### config.mk
export PLATFORM = asap7
export DESIGN_NAME = ir_frame_decoder_flat
export DESIGN_NICKNAME = d
export VERILOG_FILES = /design/src/rtl/ir_frame_decoder_if.sv /design/src/rtl/ir_frame_decoder.sv /design/src/flat_wrapper.sv
export SDC_FILE = /design/constraint.sdc
export NUM_CORES = 1
export LEC_CHECK = 0
export ABC_AREA = 0
export CAP_MARGIN = 20
export CORE_MARGIN = 1.5
export CORE_UTILIZATION = 50
export CORNER = TC
export CTS_CLUSTER_SIZE = 10
export DETAILED_ROUTE_END_ITERATION = 10
export DONT_BUFFER_PORTS = 1
export PLACE_DENSITY_LB_ADDON = 0.3
export SYNTH_ARGS = -nofsm -noshare
export SYNTH_HDL_FRONTEND = slang
export SYNTH_SLANG_ARGS = --single-unit
### constraint.sdc
# times in ps, capacitances in fF
create_clock -name clk -period 540 [get_ports clk]
set_input_delay 108 -clock clk [delete_from_list [all_inputs] [get_ports clk]]
set_output_delay 108 -clock clk [all_outputs]
set_load 1 [all_outputs]
### src/rtl/ir_frame_decoder_if.sv
// Bus between the IR frame decoder and the command dispatcher: raw receiver
// input in, decoded frame word and one-cycle strobes out.
interface ir_frame_decoder_if #(
    parameter int NBITS = 32
);
    logic             ir_input;
    logic [NBITS-1:0] ir_data;
    logic             ir_valid;
    logic             ir_repeat;
    logic             ir_err;
    logic             ir_busy;

    modport master (
        input  ir_input,
        output ir_data, ir_valid, ir_repeat, ir_err, ir_busy
    );

    modport slave (
        output ir_input,
        input  ir_data, ir_valid, ir_repeat, ir_err, ir_busy
    );
endinterface

### src/rtl/ir_frame_decoder.sv
// Pulse-distance IR frame decoder: measures space lengths on a divided tick and
// assembles NBITS-bit frames. Define IR_REPEAT_EN to build repeat-marker support.
//
// state | meaning
// IDLE  | waiting for a header space; repeat markers handled here
// RECV  | header seen, collecting data bits
module ir_frame_decoder #(
    parameter int TICK_DIV  = 1388,
    parameter int NBITS     = 32,
    parameter int LSB_FIRST = 1,
    parameter int BIT_MAX   = 64,
    parameter int ONE_THR   = 32,
    parameter int HDR_MIN   = 128
) (
    input logic              clk,
    input logic              reset,
    ir_frame_decoder_if.master bus
);
    localparam int TW = $clog2(TICK_DIV);
    localparam logic [0:0] IDLE = 1'b0;
    localparam logic [0:0] RECV = 1'b1;
    localparam logic [5:0] LAST_BIT = 6'(NBITS - 1);

    logic [1:0]       sync_ff;
    logic             ir_sync;
    logic [TW-1:0]    tick_cnt;
    logic             tick;
    logic             ir_prev;
    logic             fe;
    logic [7:0]       len_cnt;
    logic [0:0]       state;
    logic [5:0]       bit_cnt;
    logic [NBITS-2:0] sreg;
    logic [NBITS-2:0] sreg_next;
    logic [NBITS-1:0] word_next;
    logic             bit_in;
    logic             is_hdr;
    logic             is_bit;
`ifdef IR_REPEAT_EN
    logic             is_rpt;
    logic             have_frame;
`endif

    assign ir_sync = sync_ff[1];
    assign tick    = (tick_cnt == TW'(TICK_DIV - 1));
    assign fe      = tick & ir_prev & ~ir_sync;
    assign bit_in  = (len_cnt > 8'(ONE_THR));
    assign is_hdr  = (len_cnt >= 8'(HDR_MIN));
    assign is_bit  = (len_cnt < 8'(BIT_MAX));
`ifdef IR_REPEAT_EN
    assign is_rpt  = ~is_hdr & ~is_bit;
`else
    assign bus.ir_repeat = 1'b0;
`endif
    assign bus.ir_busy = (state == RECV);

    // sreg keeps only the NBITS-1 bits already received; the final bit is
    // merged straight into the output word.
    generate
        if (LSB_FIRST != 0) begin : g_lsb_first
            assign word_next = {bit_in, sreg};
            assign sreg_next = word_next[NBITS-1:1];
        end else begin : g_msb_first
            assign word_next = {sreg, bit_in};
            assign sreg_next = word_next[NBITS-2:0];
        end
    endgenerate

    always_ff @(posedge clk) begin
        if (reset) begin
            sync_ff      <= 2'b11;
            tick_cnt     <= '0;
            ir_prev      <= 1'b1;
            len_cnt      <= '0;
            state        <= IDLE;
            bit_cnt      <= '0;
            sreg         <= '0;
            bus.ir_data  <= '0;
            bus.ir_valid <= 1'b0;
            bus.ir_err   <= 1'b0;
`ifdef IR_REPEAT_EN
            bus.ir_repeat <= 1'b0;
            have_frame    <= 1'b0;
`endif
        end else begin
            sync_ff      <= {sync_ff[0], bus.ir_input};
            tick_cnt     <= tick ? '0 : tick_cnt + 1'b1;
            bus.ir_valid <= 1'b0;
            bus.ir_err   <= 1'b0;
`ifdef IR_REPEAT_EN
            bus.ir_repeat <= 1'b0;
`endif
            if (tick)
                ir_prev <= ir_sync;

            if (fe)
                len_cnt <= '0;
            else if (tick && ir_sync && len_cnt != 8'hFF)
                len_cnt <= len_cnt + 8'd1;

            if (fe) begin
                if (is_hdr) begin
                    sreg    <= '0;
                    bit_cnt <= '0;
                    if (state == RECV)
                        bus.ir_err <= 1'b1;
                    state <= RECV;
                end else if (state == RECV) begin
                    if (is_bit) begin
                        sreg    <= sreg_next;
                        bit_cnt <= bit_cnt + 6'd1;
                        if (bit_cnt == LAST_BIT) begin
                            bus.ir_data  <= word_next;
                            bus.ir_valid <= 1'b1;
                            state        <= IDLE;
`ifdef IR_REPEAT_EN
                            have_frame   <= 1'b1;
`endif
                        end
                    end else begin
                        bus.ir_err <= 1'b1;
                        state      <= IDLE;
`ifdef IR_REPEAT_EN
                        have_frame <= 1'b0;
`endif
                    end
                end
`ifdef IR_REPEAT_EN
                else if (is_rpt && have_frame) begin
                    bus.ir_repeat <= 1'b1;
                end
`endif
            end else if (state == RECV && len_cnt == 8'hFF) begin
                // Space never ended: abandon the frame once.
                bus.ir_err <= 1'b1;
                state      <= IDLE;
`ifdef IR_REPEAT_EN
                have_frame <= 1'b0;
`endif
            end
        end
    end
endmodule

### src/flat_wrapper.sv
// flat-port wrapper written by rule: the top's interface ports become plain ports
module ir_frame_decoder_flat 
#(
    parameter int TICK_DIV  = 1388,
    parameter int NBITS     = 32,
    parameter int LSB_FIRST = 1,
    parameter int BIT_MAX   = 64,
    parameter int ONE_THR   = 32,
    parameter int HDR_MIN   = 128
)
  (clk, reset, bus_ir_input, bus_ir_data, bus_ir_valid, bus_ir_repeat, bus_ir_err, bus_ir_busy);
  ir_frame_decoder_if #(.NBITS(NBITS)) bus_i ();
  input logic clk;
  input logic reset;
  input wire logic [$bits(bus_i.ir_input)-1:0] bus_ir_input;
  output wire logic [$bits(bus_i.ir_data)-1:0] bus_ir_data;
  output wire logic [$bits(bus_i.ir_valid)-1:0] bus_ir_valid;
  output wire logic [$bits(bus_i.ir_repeat)-1:0] bus_ir_repeat;
  output wire logic [$bits(bus_i.ir_err)-1:0] bus_ir_err;
  output wire logic [$bits(bus_i.ir_busy)-1:0] bus_ir_busy;
  assign bus_i.ir_input = bus_ir_input;
  assign bus_ir_data = bus_i.ir_data;
  assign bus_ir_valid = bus_i.ir_valid;
  assign bus_ir_repeat = bus_i.ir_repeat;
  assign bus_ir_err = bus_i.ir_err;
  assign bus_ir_busy = bus_i.ir_busy;
  ir_frame_decoder #(.TICK_DIV(TICK_DIV), .NBITS(NBITS), .LSB_FIRST(LSB_FIRST), .BIT_MAX(BIT_MAX), .ONE_THR(ONE_THR), .HDR_MIN(HDR_MIN)) u_core (.clk(clk), .reset(reset), .bus(bus_i));
endmodule
==> results of run 1 <==
==> cell usage in the layout (no fill, tap or decap), types with 3 or more instances in the layout <==
cell type / count
OR5x1: 6
AO21x1: 10
AND3x1: 44
OAI21x1: 7
OR2x2: 6
OA21x2: 5
OA211x2: 4
BUFx4: 9
AOI21x1: 4
DFFHQNx1: 94
NOR3x1: 3
AOI211x1: 32
AND2x2: 9
AND4x1: 3
OR3x1: 11
AND5x1: 4
AO22x1: 29
INVx1: 51
NAND2x1: 14
OR4x1: 11
NOR2x1: 39
==> worst max-delay path, delay by kind of cell, from the launching register on <==
kind / cells / cell delay (ps)
DFF: 1 / 90
AOI/OAI and AO/OA: 1 / 47
and+or+nand+nor: 4 / 273
==> routing by layer <==
layer  up-vias  GRT usage (%)  part of all wire (%)
M7           -              0                     0
M6           0              0                     0
M5           0          2.119                   3.2
M4          43          1.720                   5.1
M3         161          11.75                    48
M2        2010          13.66                    43
M1        1450              -                     -
==> how the worst max path moves through the flow <==
stage,from,end
6_report,u_core.len_cnt[7],u_core.bus.ir_data[22]
5_1_grt,u_core.len_cnt[7],u_core.bus.ir_data[30]
4_1_cts,u_core.len_cnt[7],u_core.bus.ir_data[15]
3_5_place_dp,u_core.len_cnt[7],u_core.bus.ir_data[20]
3_3_place_gp,u_core.len_cnt[7],u_core.bus.ir_data[24]
2_1_floorplan,u_core.tick_cnt[1],u_core.bit_cnt[1]
==> report_power, final <==
group	switching, W	internal, W
clock network	0.0000740	0.0000642
logic	0.00000166	0.00000142
registers	0.00000153	0.000205
==> metrics by stage <==
step	area, um^2	total power (W)	utilization, %
2_1_floorplan	60.32	0.0002238	-
3_3_place_gp	59.91	0.0002189	50.60
3_5_place_dp	59.91	0.0002190	50.60
4_1_cts	61.99	0.0003500	52.36
5_1_grt	61.99	0.0003557	52.36
6_report	61.99	0.0003480	52.36
==> cell type report <==
class / instances / area [um^2] / area share (%)
multi-input cells: 251 / 27.89 / 44.99
flip-flops and latches: 94 / 27.41 / 44.21
well taps: 80 / 2.333 / 3.763
inverters: 51 / 2.231 / 3.598
clock buffers: 12 / 1.677 / 2.705
clock inverters: 4 / 0.4082 / 0.6585
tie cells: 1 / 0.04374 / 0.07055
==> state kept, by name, indices dropped and copies added (netlist names) <==
signal,flops
u_core.len_cnt,8
u_core.bus.ir_valid,1
u_core.sreg,31
u_core.sync_ff,2
u_core.bit_cnt,6
u_core.ir_prev,1
u_core.bus.ir_data,32
u_core.bus.ir_err,1
u_core.bus.ir_busy,1
u_core.tick_cnt,11
==> cells by family after synthesis <==
| kind of cell | Yosys count | share of synthesized area, % |
|---|---|---|
| AO/OA/AOI/OAI | 94 | 21.42 |
| buffers and inverters | 83 | 8.243 |
| XOR/XNOR | 3 | 0.7977 |
| AND/OR/NAND/NOR | 154 | 24.03 |
| flip-flops | 94 | 45.44 |
| other | 1 | 0.07252 |
==> results.sh, run 1 <==
export IMPL_clkTransAtPathRegs_ps=28
export IMPL_async_flop_share_pct=0
export IMPL_place_inst=477
export IMPL_hp_class="in -> reg"
export IMPL_p_leak_nw=49.18
export IMPL_cts_setup_buffers=0
export IMPL_dr_wl_m3_um=461
export IMPL_wire_per_inst_um=1.935
export IMPL_clk_latency_ps=67
export IMPL_core_area_um2=118.4
export IMPL_drt_iter0_drc=67
export IMPL_antenna_left=0
export IMPL_via_per_inst=7.432
export IMPL_row_count=40
export IMPL_clock_skew_final_ps=5.321
export IMPL_drt_pass1_iter_count=2
export IMPL_hold_worst_slack_ps=44.77
export IMPL_rsz0062_at_grt="false"
export IMPL_dr_total_vias=3664
export IMPL_r2r_end="u_core.bus.ir_data[22]"
export IMPL_final_nets=411
export IMPL_yosysMostFrequentCell="DFFHQNx1"
export IMPL_syn_inst=429
export IMPL_rr_startpoint="u_core.len_cnt[7]"
export IMPL_synth_nets=432
export IMPL_fmax_mhz=2330
export IMPL_htree_num_levels=3
export IMPL_cts_tree="built"
export IMPL_die_width_um=13.98
export IMPL_path_cells="NAND2x1 > NOR2x1 > AND5x2 > NAND2x2 > AOI211x1"
export IMPL_grt_pass1_vias=3470
export IMPL_drc_errors=0
export IMPL_io_pins=39
export IMPL_n_antenna_cell=0
export IMPL_synthTopCellsByArea="DFFHQNx1, AOI211x1, AND3x1, AO22x1, NOR2x1"
export IMPL_synth_main_ff_cell="DFFHQNx1"
export IMPL_yosysUniqueCellTypes=32
export IMPL_place_ws_ps=119.9
export IMPL_final_setup_tns_ps=0
export IMPL_r2r_cells=5
export IMPL_die_y_um=13.98
export IMPL_path_max_fanout=34
export IMPL_cp_data_required_time_ps=597
export IMPL_yosysWarnings=1
export IMPL_root_buffer="BUFx4"
export IMPL_worstHoldEndpoint="u_core.sync_ff[0]"
export IMPL_worstSetupEndpointType="flip-flop"
export IMPL_drt_m2_wl_um=411
export IMPL_hold_viol=0
export IMPL_synth_seq_area_share_pct=45.44
export IMPL_ys_ff_latch=94
export IMPL_cts_resized=0
export IMPL_grt_max_degree=72
export IMPL_min_from="bus_ir_input"
export IMPL_whs_path_depth=1
export IMPL_synth_largest_area_cell="DFFHQNx1"
export IMPL_slew_viol_final=0
export IMPL_avgSynthCellArea_um2=0.1406
export IMPL_cts_hold_buf=0
export IMPL_synth_top_area_share_pct=45.44
export IMPL_drv_cap=0
export IMPL_fin_ws_ps=110.8
export IMPL_cts_made_buffers=9
export IMPL_yosys_top_cells_count="DFFHQNx1, INVx1, AND3x1"
export IMPL_place_gp_congestion=0.4967
export IMPL_worst_pin_slew_ps=197.3
export IMPL_die_area_um2=195.5
export IMPL_hpwl_um=609.2
export IMPL_min_period_over_period_pct=79.49
export IMPL_min_period_ps=429.2
export IMPL_grt_usage_pct=6.001
export IMPL_cp_start_kind="flip-flop"
export IMPL_area_growth_pct=2.781
export IMPL_stdcell_count=493
export IMPL_power_density_mw_per_mm2=5613
export IMPL_arrival_ps=486
export IMPL_cts_sinks=94
export IMPL_status="finished, final reports clean"
export IMPL_slowest_stage="NAND2x2"
export IMPL_syn_area_um2=60.32
export IMPL_io_buffer_count=0
export IMPL_vdd_ir_drop_max_v=0.002902
export IMPL_r2r_slack_ps=111
export IMPL_max_slew_margin_rel_pct=38.34
export IMPL_cts_buffer_depth=2
export IMPL_start_util_pct=50.95
export IMPL_setup_viol=0
export IMPL_nFillCells=550
export IMPL_drive_above_1_share_pct=11.38
export IMPL_max_stage_delay_ps=106
export IMPL_totalWireLength_um=954
export IMPL_path_class="reg -> reg"
export IMPL_grt_pass1_wl_mm=1.556
export IMPL_wl_m4_um=49
export IMPL_gr_total_overflow=0
Power figures use the tool's default switching activity.
==> run 2: changes to the inputs <==
- clock period: 540 -> 370 ps (I/O delays scaled with it)
==> results.sh, run 2 (same netlist as run 1, synthesis figures left out) <==
export IMPL_cts_buffer_depth=2
export IMPL_cp_start_kind="flip-flop"
export IMPL_worst_pin_slew_ps=201.6
export IMPL_hold_viol=0
export IMPL_drt_iter0_drc=106
export IMPL_cts_hold_buf=0
export IMPL_cts_tree="built"
export IMPL_grt_pass1_wl_mm=1.550
export IMPL_vdd_ir_drop_max_v=0.003749
export IMPL_status="finished, final reports clean"
export IMPL_place_gp_congestion=0.5077
export IMPL_top_register="u_core.bus.ir_data"
export IMPL_die_area_um2=195.5
export IMPL_use_m3_pct=11.63
export IMPL_grt_max_degree=72
export IMPL_cts_setup_buffers=0
export IMPL_min_period_over_period_pct=93.76
export IMPL_place_ws_ps=35.52
export IMPL_io_buffer_count=0
export IMPL_final_nets=416
export IMPL_max_slew_margin_rel_pct=37.01
export IMPL_core_area_um2=118.4
export IMPL_clockPowerShare_pct=38.7
export IMPL_drv_cap=0
export IMPL_n_antenna_cell=0
export IMPL_drive_above_1_share_pct=12.02
export IMPL_place_inst=482
export IMPL_fin_ws_ps=23.09
export IMPL_p_leak_nw=50.05
export IMPL_hold_worst_slack_ps=11.36
export IMPL_multi_input_comb_area_um2=27.89
export IMPL_cts_sinks=94
export IMPL_drc_errors=0
export IMPL_cts_resized=0
export IMPL_clock_skew_final_ps=4.488
export IMPL_reg_top3="u_core.bus.ir_data: 32 flops, u_core.sreg: 31 flops, u_core.tick_cnt: 11 flops"
export IMPL_clk_latency_ps=65
export IMPL_via_per_inst=7.274
export IMPL_rsz0062_at_grt="false"
export IMPL_power_density_mw_per_mm2=8031
export IMPL_largest_register_ffs=32
export IMPL_cts_made_buffers=9
export IMPL_fmax_mhz=2883
export IMPL_arrival_ps=403
export IMPL_hp_class="in -> reg"
export IMPL_htree_num_levels=3
export IMPL_clkTransAtPathRegs_ps=27
export IMPL_finalInstanceArea_um2=62.29
export IMPL_antenna_left=0
export IMPL_comb_power_share_pct=0.9
export IMPL_row_count=40
export IMPL_totalWireLength_um=939
export IMPL_path_max_fanout=32
export IMPL_grt_use_m4_pct=1.861
export IMPL_gr_total_overflow=0
export IMPL_setup_viol=0
export IMPL_final_setup_tns_ps=0
export IMPL_area_growth_pct=3.264
export IMPL_cp_data_required_time_ps=426
export IMPL_stdcell_count=496
export IMPL_hpwl_um=614.2
export IMPL_dr_total_vias=3608
export IMPL_start_util_pct=50.95
export IMPL_worstSetupEndpointType="flip-flop"
export IMPL_grt_usage_pct=6.016
export IMPL_die_y_um=13.98
export IMPL_grt_busiest_layer="M2"
export IMPL_min_period_ps=346.9
export IMPL_layout_commonest_cell="DFFHQNx1"
export IMPL_p_int_w=0.0003994
export IMPL_io_pins=39
export IMPL_m2_usage_pct=13.51
export IMPL_root_buffer="BUFx4"
export IMPL_slew_viol_final=0
export IMPL_power_switching_share_pct=20.16
export IMPL_grt_pass1_vias=3400
export IMPL_nFillCells=584
export IMPL_path_class="reg -> reg"
export IMPL_p_seq_share_pct=60.4
export IMPL_layout_area_seq_um2=27.41
export IMPL_placed_area_um2=60.35
export IMPL_die_width_um=13.98
export IMPL_drt_pass1_iter_count=6
export IMPL_most_common_layout_cells="DFFHQNx1, INVx1, AND3x1, NOR2x1, AOI211x1"
export IMPL_p_switching_w=0.0001008
export IMPL_wire_per_inst_um=1.893
run 2: stage by stage:
| step | total power (W) | util, % |
|---|---|---|
| global route | 0.0005118 | 52.61 |
| CTS | 0.0005030 | 52.61 |
| finish | 0.0005002 | 52.61 |
| global placement | 0.0003195 | 50.97 |
| detailed placement | 0.0003196 | 50.97 |
| floorplan | 0.0003266 | - |
run 2: final cells by class:
cell class	instances	area share, %
multi-input cells	251	44.78
flip-flops and latches	94	44.01
well taps	80	3.745
inverters	51	3.581
clock buffers	13	2.949
repair buffers	5	0.7022
clock inverters	1	0.1639
tie cells	1	0.07022
run 2: worst max-delay path: stages, from the launching register on:
cell	delay, ps
DFFHQNx1	78
NAND2x1	45
NOR2x1	36
AND5x2	45
NAND2x2	67
AOI211x1	46
run 2: final timing paths:
| path | endpoint | slack [ps] | startpoint | depth (start not counted) |
|---|---|---|---|---|
| max reg2reg | u_core.bus.ir_data[26] | 23 | u_core.len_cnt[6] | 5 |
| min | u_core.sync_ff[0] | 11 | bus_ir_input | 1 |
| max | u_core.bus.ir_data[26] | 23 | u_core.len_cnt[6] | 5 |
| min reg2reg | u_core.sync_ff[1] | 46 | u_core.sync_ff[0] | 1 |
run 2: power groups by stage:
stage	Clock (W)	Sequential [W]	Combinational [W]
2_1_floorplan	0	0.000313	0.0000131
3_3_place_gp	0	0.000315	0.00000444
3_5_place_dp	0	0.000315	0.00000450
4_1_cts	0.000197	0.000302	0.00000451
5_1_grt	0.000205	0.000302	0.00000475
6_report	0.000194	0.000302	0.00000451
run 2: routing by layer:
metal  vias up  wire (um)
M1        1458          -
M2        1963        384
M3         154        464
M4          33         61
M5           0         28
M6           0          0
M7           -          0
==> run 3: changes to the inputs <==
- clock period: 370 -> 290 ps (I/O delays scaled with it)
==> results.sh, run 3 (same netlist as run 1, synthesis figures left out) <==
export IMPL_status="finished, final reports clean"
export IMPL_drt_iter0_drc=65
export IMPL_row_count=40
export IMPL_rr_startpoint="u_core.tick_cnt[0]"
export IMPL_antenna_left=0
export IMPL_root_buffer="BUFx4"
export IMPL_htree_num_levels=3
export IMPL_cts_tree="built"
export IMPL_hp_class="in -> reg"
export IMPL_min_period_ps=285.3
export IMPL_p_leak_nw=55.17
export IMPL_fmax_mhz=3505
export IMPL_die_y_um=13.98
export IMPL_setup_viol=0
export IMPL_max_slew_margin_rel_pct=54.04
export IMPL_core_area_um2=118.4
export IMPL_hpwl_um=628.2
export IMPL_vdd_ir_drop_max_v=0.005666
export IMPL_worstSetupEndpoint="u_core.len_cnt[6]"
export IMPL_worst_pin_slew_ps=147.1
export IMPL_final_setup_tns_ps=0
export IMPL_r2r_slack_ps=5
export IMPL_slew_viol_final=0
export IMPL_cts_sinks=94
export IMPL_dr_total_vias=3649
export IMPL_cts_made_buffers=9
export IMPL_path_max_fanout=5
export IMPL_area_growth_pct=7.446
export IMPL_cp_start_kind="flip-flop"
export IMPL_n_antenna_cell=0
export IMPL_drt_pass1_iter_count=3
export IMPL_report_power_total_w=0.0006464
export IMPL_grt_usage_pct=6.275
export IMPL_multi_input_comb_area_um2=27.91
export IMPL_power_density_mw_per_mm2=9974
export IMPL_drc_errors=0
export IMPL_grt_max_degree=38
export IMPL_top_register="u_core.bus.ir_data"
export IMPL_arrival_ps=350
export IMPL_worstSetupEndpointType="flip-flop"
export IMPL_most_common_layout_cells="DFFHQNx1, INVx1, AND3x1, NOR2x1, AOI211x1"
export IMPL_path_class="reg -> reg"
export IMPL_clkTransAtPathRegs_ps=28
export IMPL_hold_worst_slack_ps=3.360
export IMPL_drv_cap=0
export IMPL_drive_above_1_share_pct=17.46
export IMPL_start_util_pct=50.95
export IMPL_grt_pass1_vias=3474
export IMPL_gr_total_overflow=0
export IMPL_cts_buffer_depth=2
export IMPL_r2r_cells=5
export IMPL_wire_per_inst_um=1.850
export IMPL_via_per_inst=7.004
export IMPL_startpoint="u_core.tick_cnt[0]"
export IMPL_final_nets=439
export IMPL_cp_data_required_time_ps=355
export IMPL_largest_register_ffs=32
export IMPL_layout_area_seq_um2=27.41
export IMPL_reg_top3="u_core.bus.ir_data: 32 flops, u_core.sreg: 31 flops, u_core.tick_cnt: 11 flops"
export IMPL_grt_pass1_wl_mm=1.626
export IMPL_totalWireLength_um=964
export IMPL_nFillCells=586
export IMPL_r2r_end="u_core.len_cnt[6]"
export IMPL_min_period_over_period_pct=98.37
export IMPL_rsz0062_at_grt="true"
export IMPL_die_width_um=13.98
export IMPL_layout_commonest_cell="DFFHQNx1"
export IMPL_place_gp_congestion=0.5146
export IMPL_hold_viol=0
export IMPL_io_pins=39
export IMPL_io_buffer_count=0
export IMPL_clk_latency_ps=66
export IMPL_die_area_um2=195.5
export IMPL_clock_skew_final_ps=4.891
run 3: changes by cell type in the layout (fill, tap and decap cells not counted):
cell          change
BUFx10            -1
INVx2             +1
INVx3             +3
BUFx6f            +4
AND4x2            +1
INVx1             -1
BUFx3            +15
BUFx2             +2
BUFx4f            +1
CKINVDCx5p33      +1
AND4x1            -1
run 3: layout make-up:
type / count / share of cell area (%)
multi-input combinational: 251 / 43.06
sequential: 94 / 42.29
timing repair buffer: 28 / 4.117
tap: 80 / 3.600
inverter: 51 / 3.465
clock buffer: 11 / 2.407
clock inverter: 5 / 0.9899
tie: 1 / 0.06749
run 3: routing by layer:
layer,track usage (%),up-vias,wire (um)
M1,-,1506,-
M7,0,-,0
M6,0,0,0
M3,11.89,110,455
M5,2.430,0,34
M2,14.71,2000,431
M4,1.659,33,41
run 3: repair_timing:
| item | in CTS | in global routing |
|---|---|---|
| hold endpoints to repair | 25 | 0 |
| setup buffers | 1 | 2 |
| resized for setup | 0 | 3 |
| hold buffers | 3 | 0 |
| pin swaps | 1 | 3 |
| endpoints found under the setup margin | 1 | 40 |
run 3: worst min path at each step:
stage	start	to	depth (start not counted)
floorplan	u_core.sync_ff[0]	u_core.sync_ff[1]	1
global placement	u_core.sync_ff[0]	u_core.sync_ff[1]	1
detailed placement	u_core.sync_ff[0]	u_core.sync_ff[1]	1
CTS	reset	u_core.bus.ir_busy	2
global route	reset	u_core.bus.ir_busy	2
finish	reset	u_core.bus.ir_busy	2
run 3: worst max-delay path, stage by stage (launching register included):
cell and delay [ps]:
DFFHQNx1 68, OR3x1 40, OR5x1 54, OR4x2 59, OR4x1 42, AND3x2 20
run 3: report_power, final:
group	internal, W	switching, W
logic	0.00000466	0.00000814
registers	0.000382	0.00000185
clock network	0.000114	0.000136
total	0.000500	0.000146
run 3: stage by stage:
| stage | cell area, um^2 | worst slack, ps | std cells | util [%] |
|---|---|---|---|---|
| after floorplan | 60.32 | 3.846 | 429 | - |
| after global placement | 62.07 | 1.103 | 499 | 52.43 |
| after detailed placement | 62.07 | -2.600 | 499 | 52.43 |
| after CTS | 64.57 | 1.005 | 519 | 54.54 |
| after global routing | 64.81 | -1.496 | 521 | 54.74 |
| final | 64.81 | 4.716 | 521 | 54.74 |
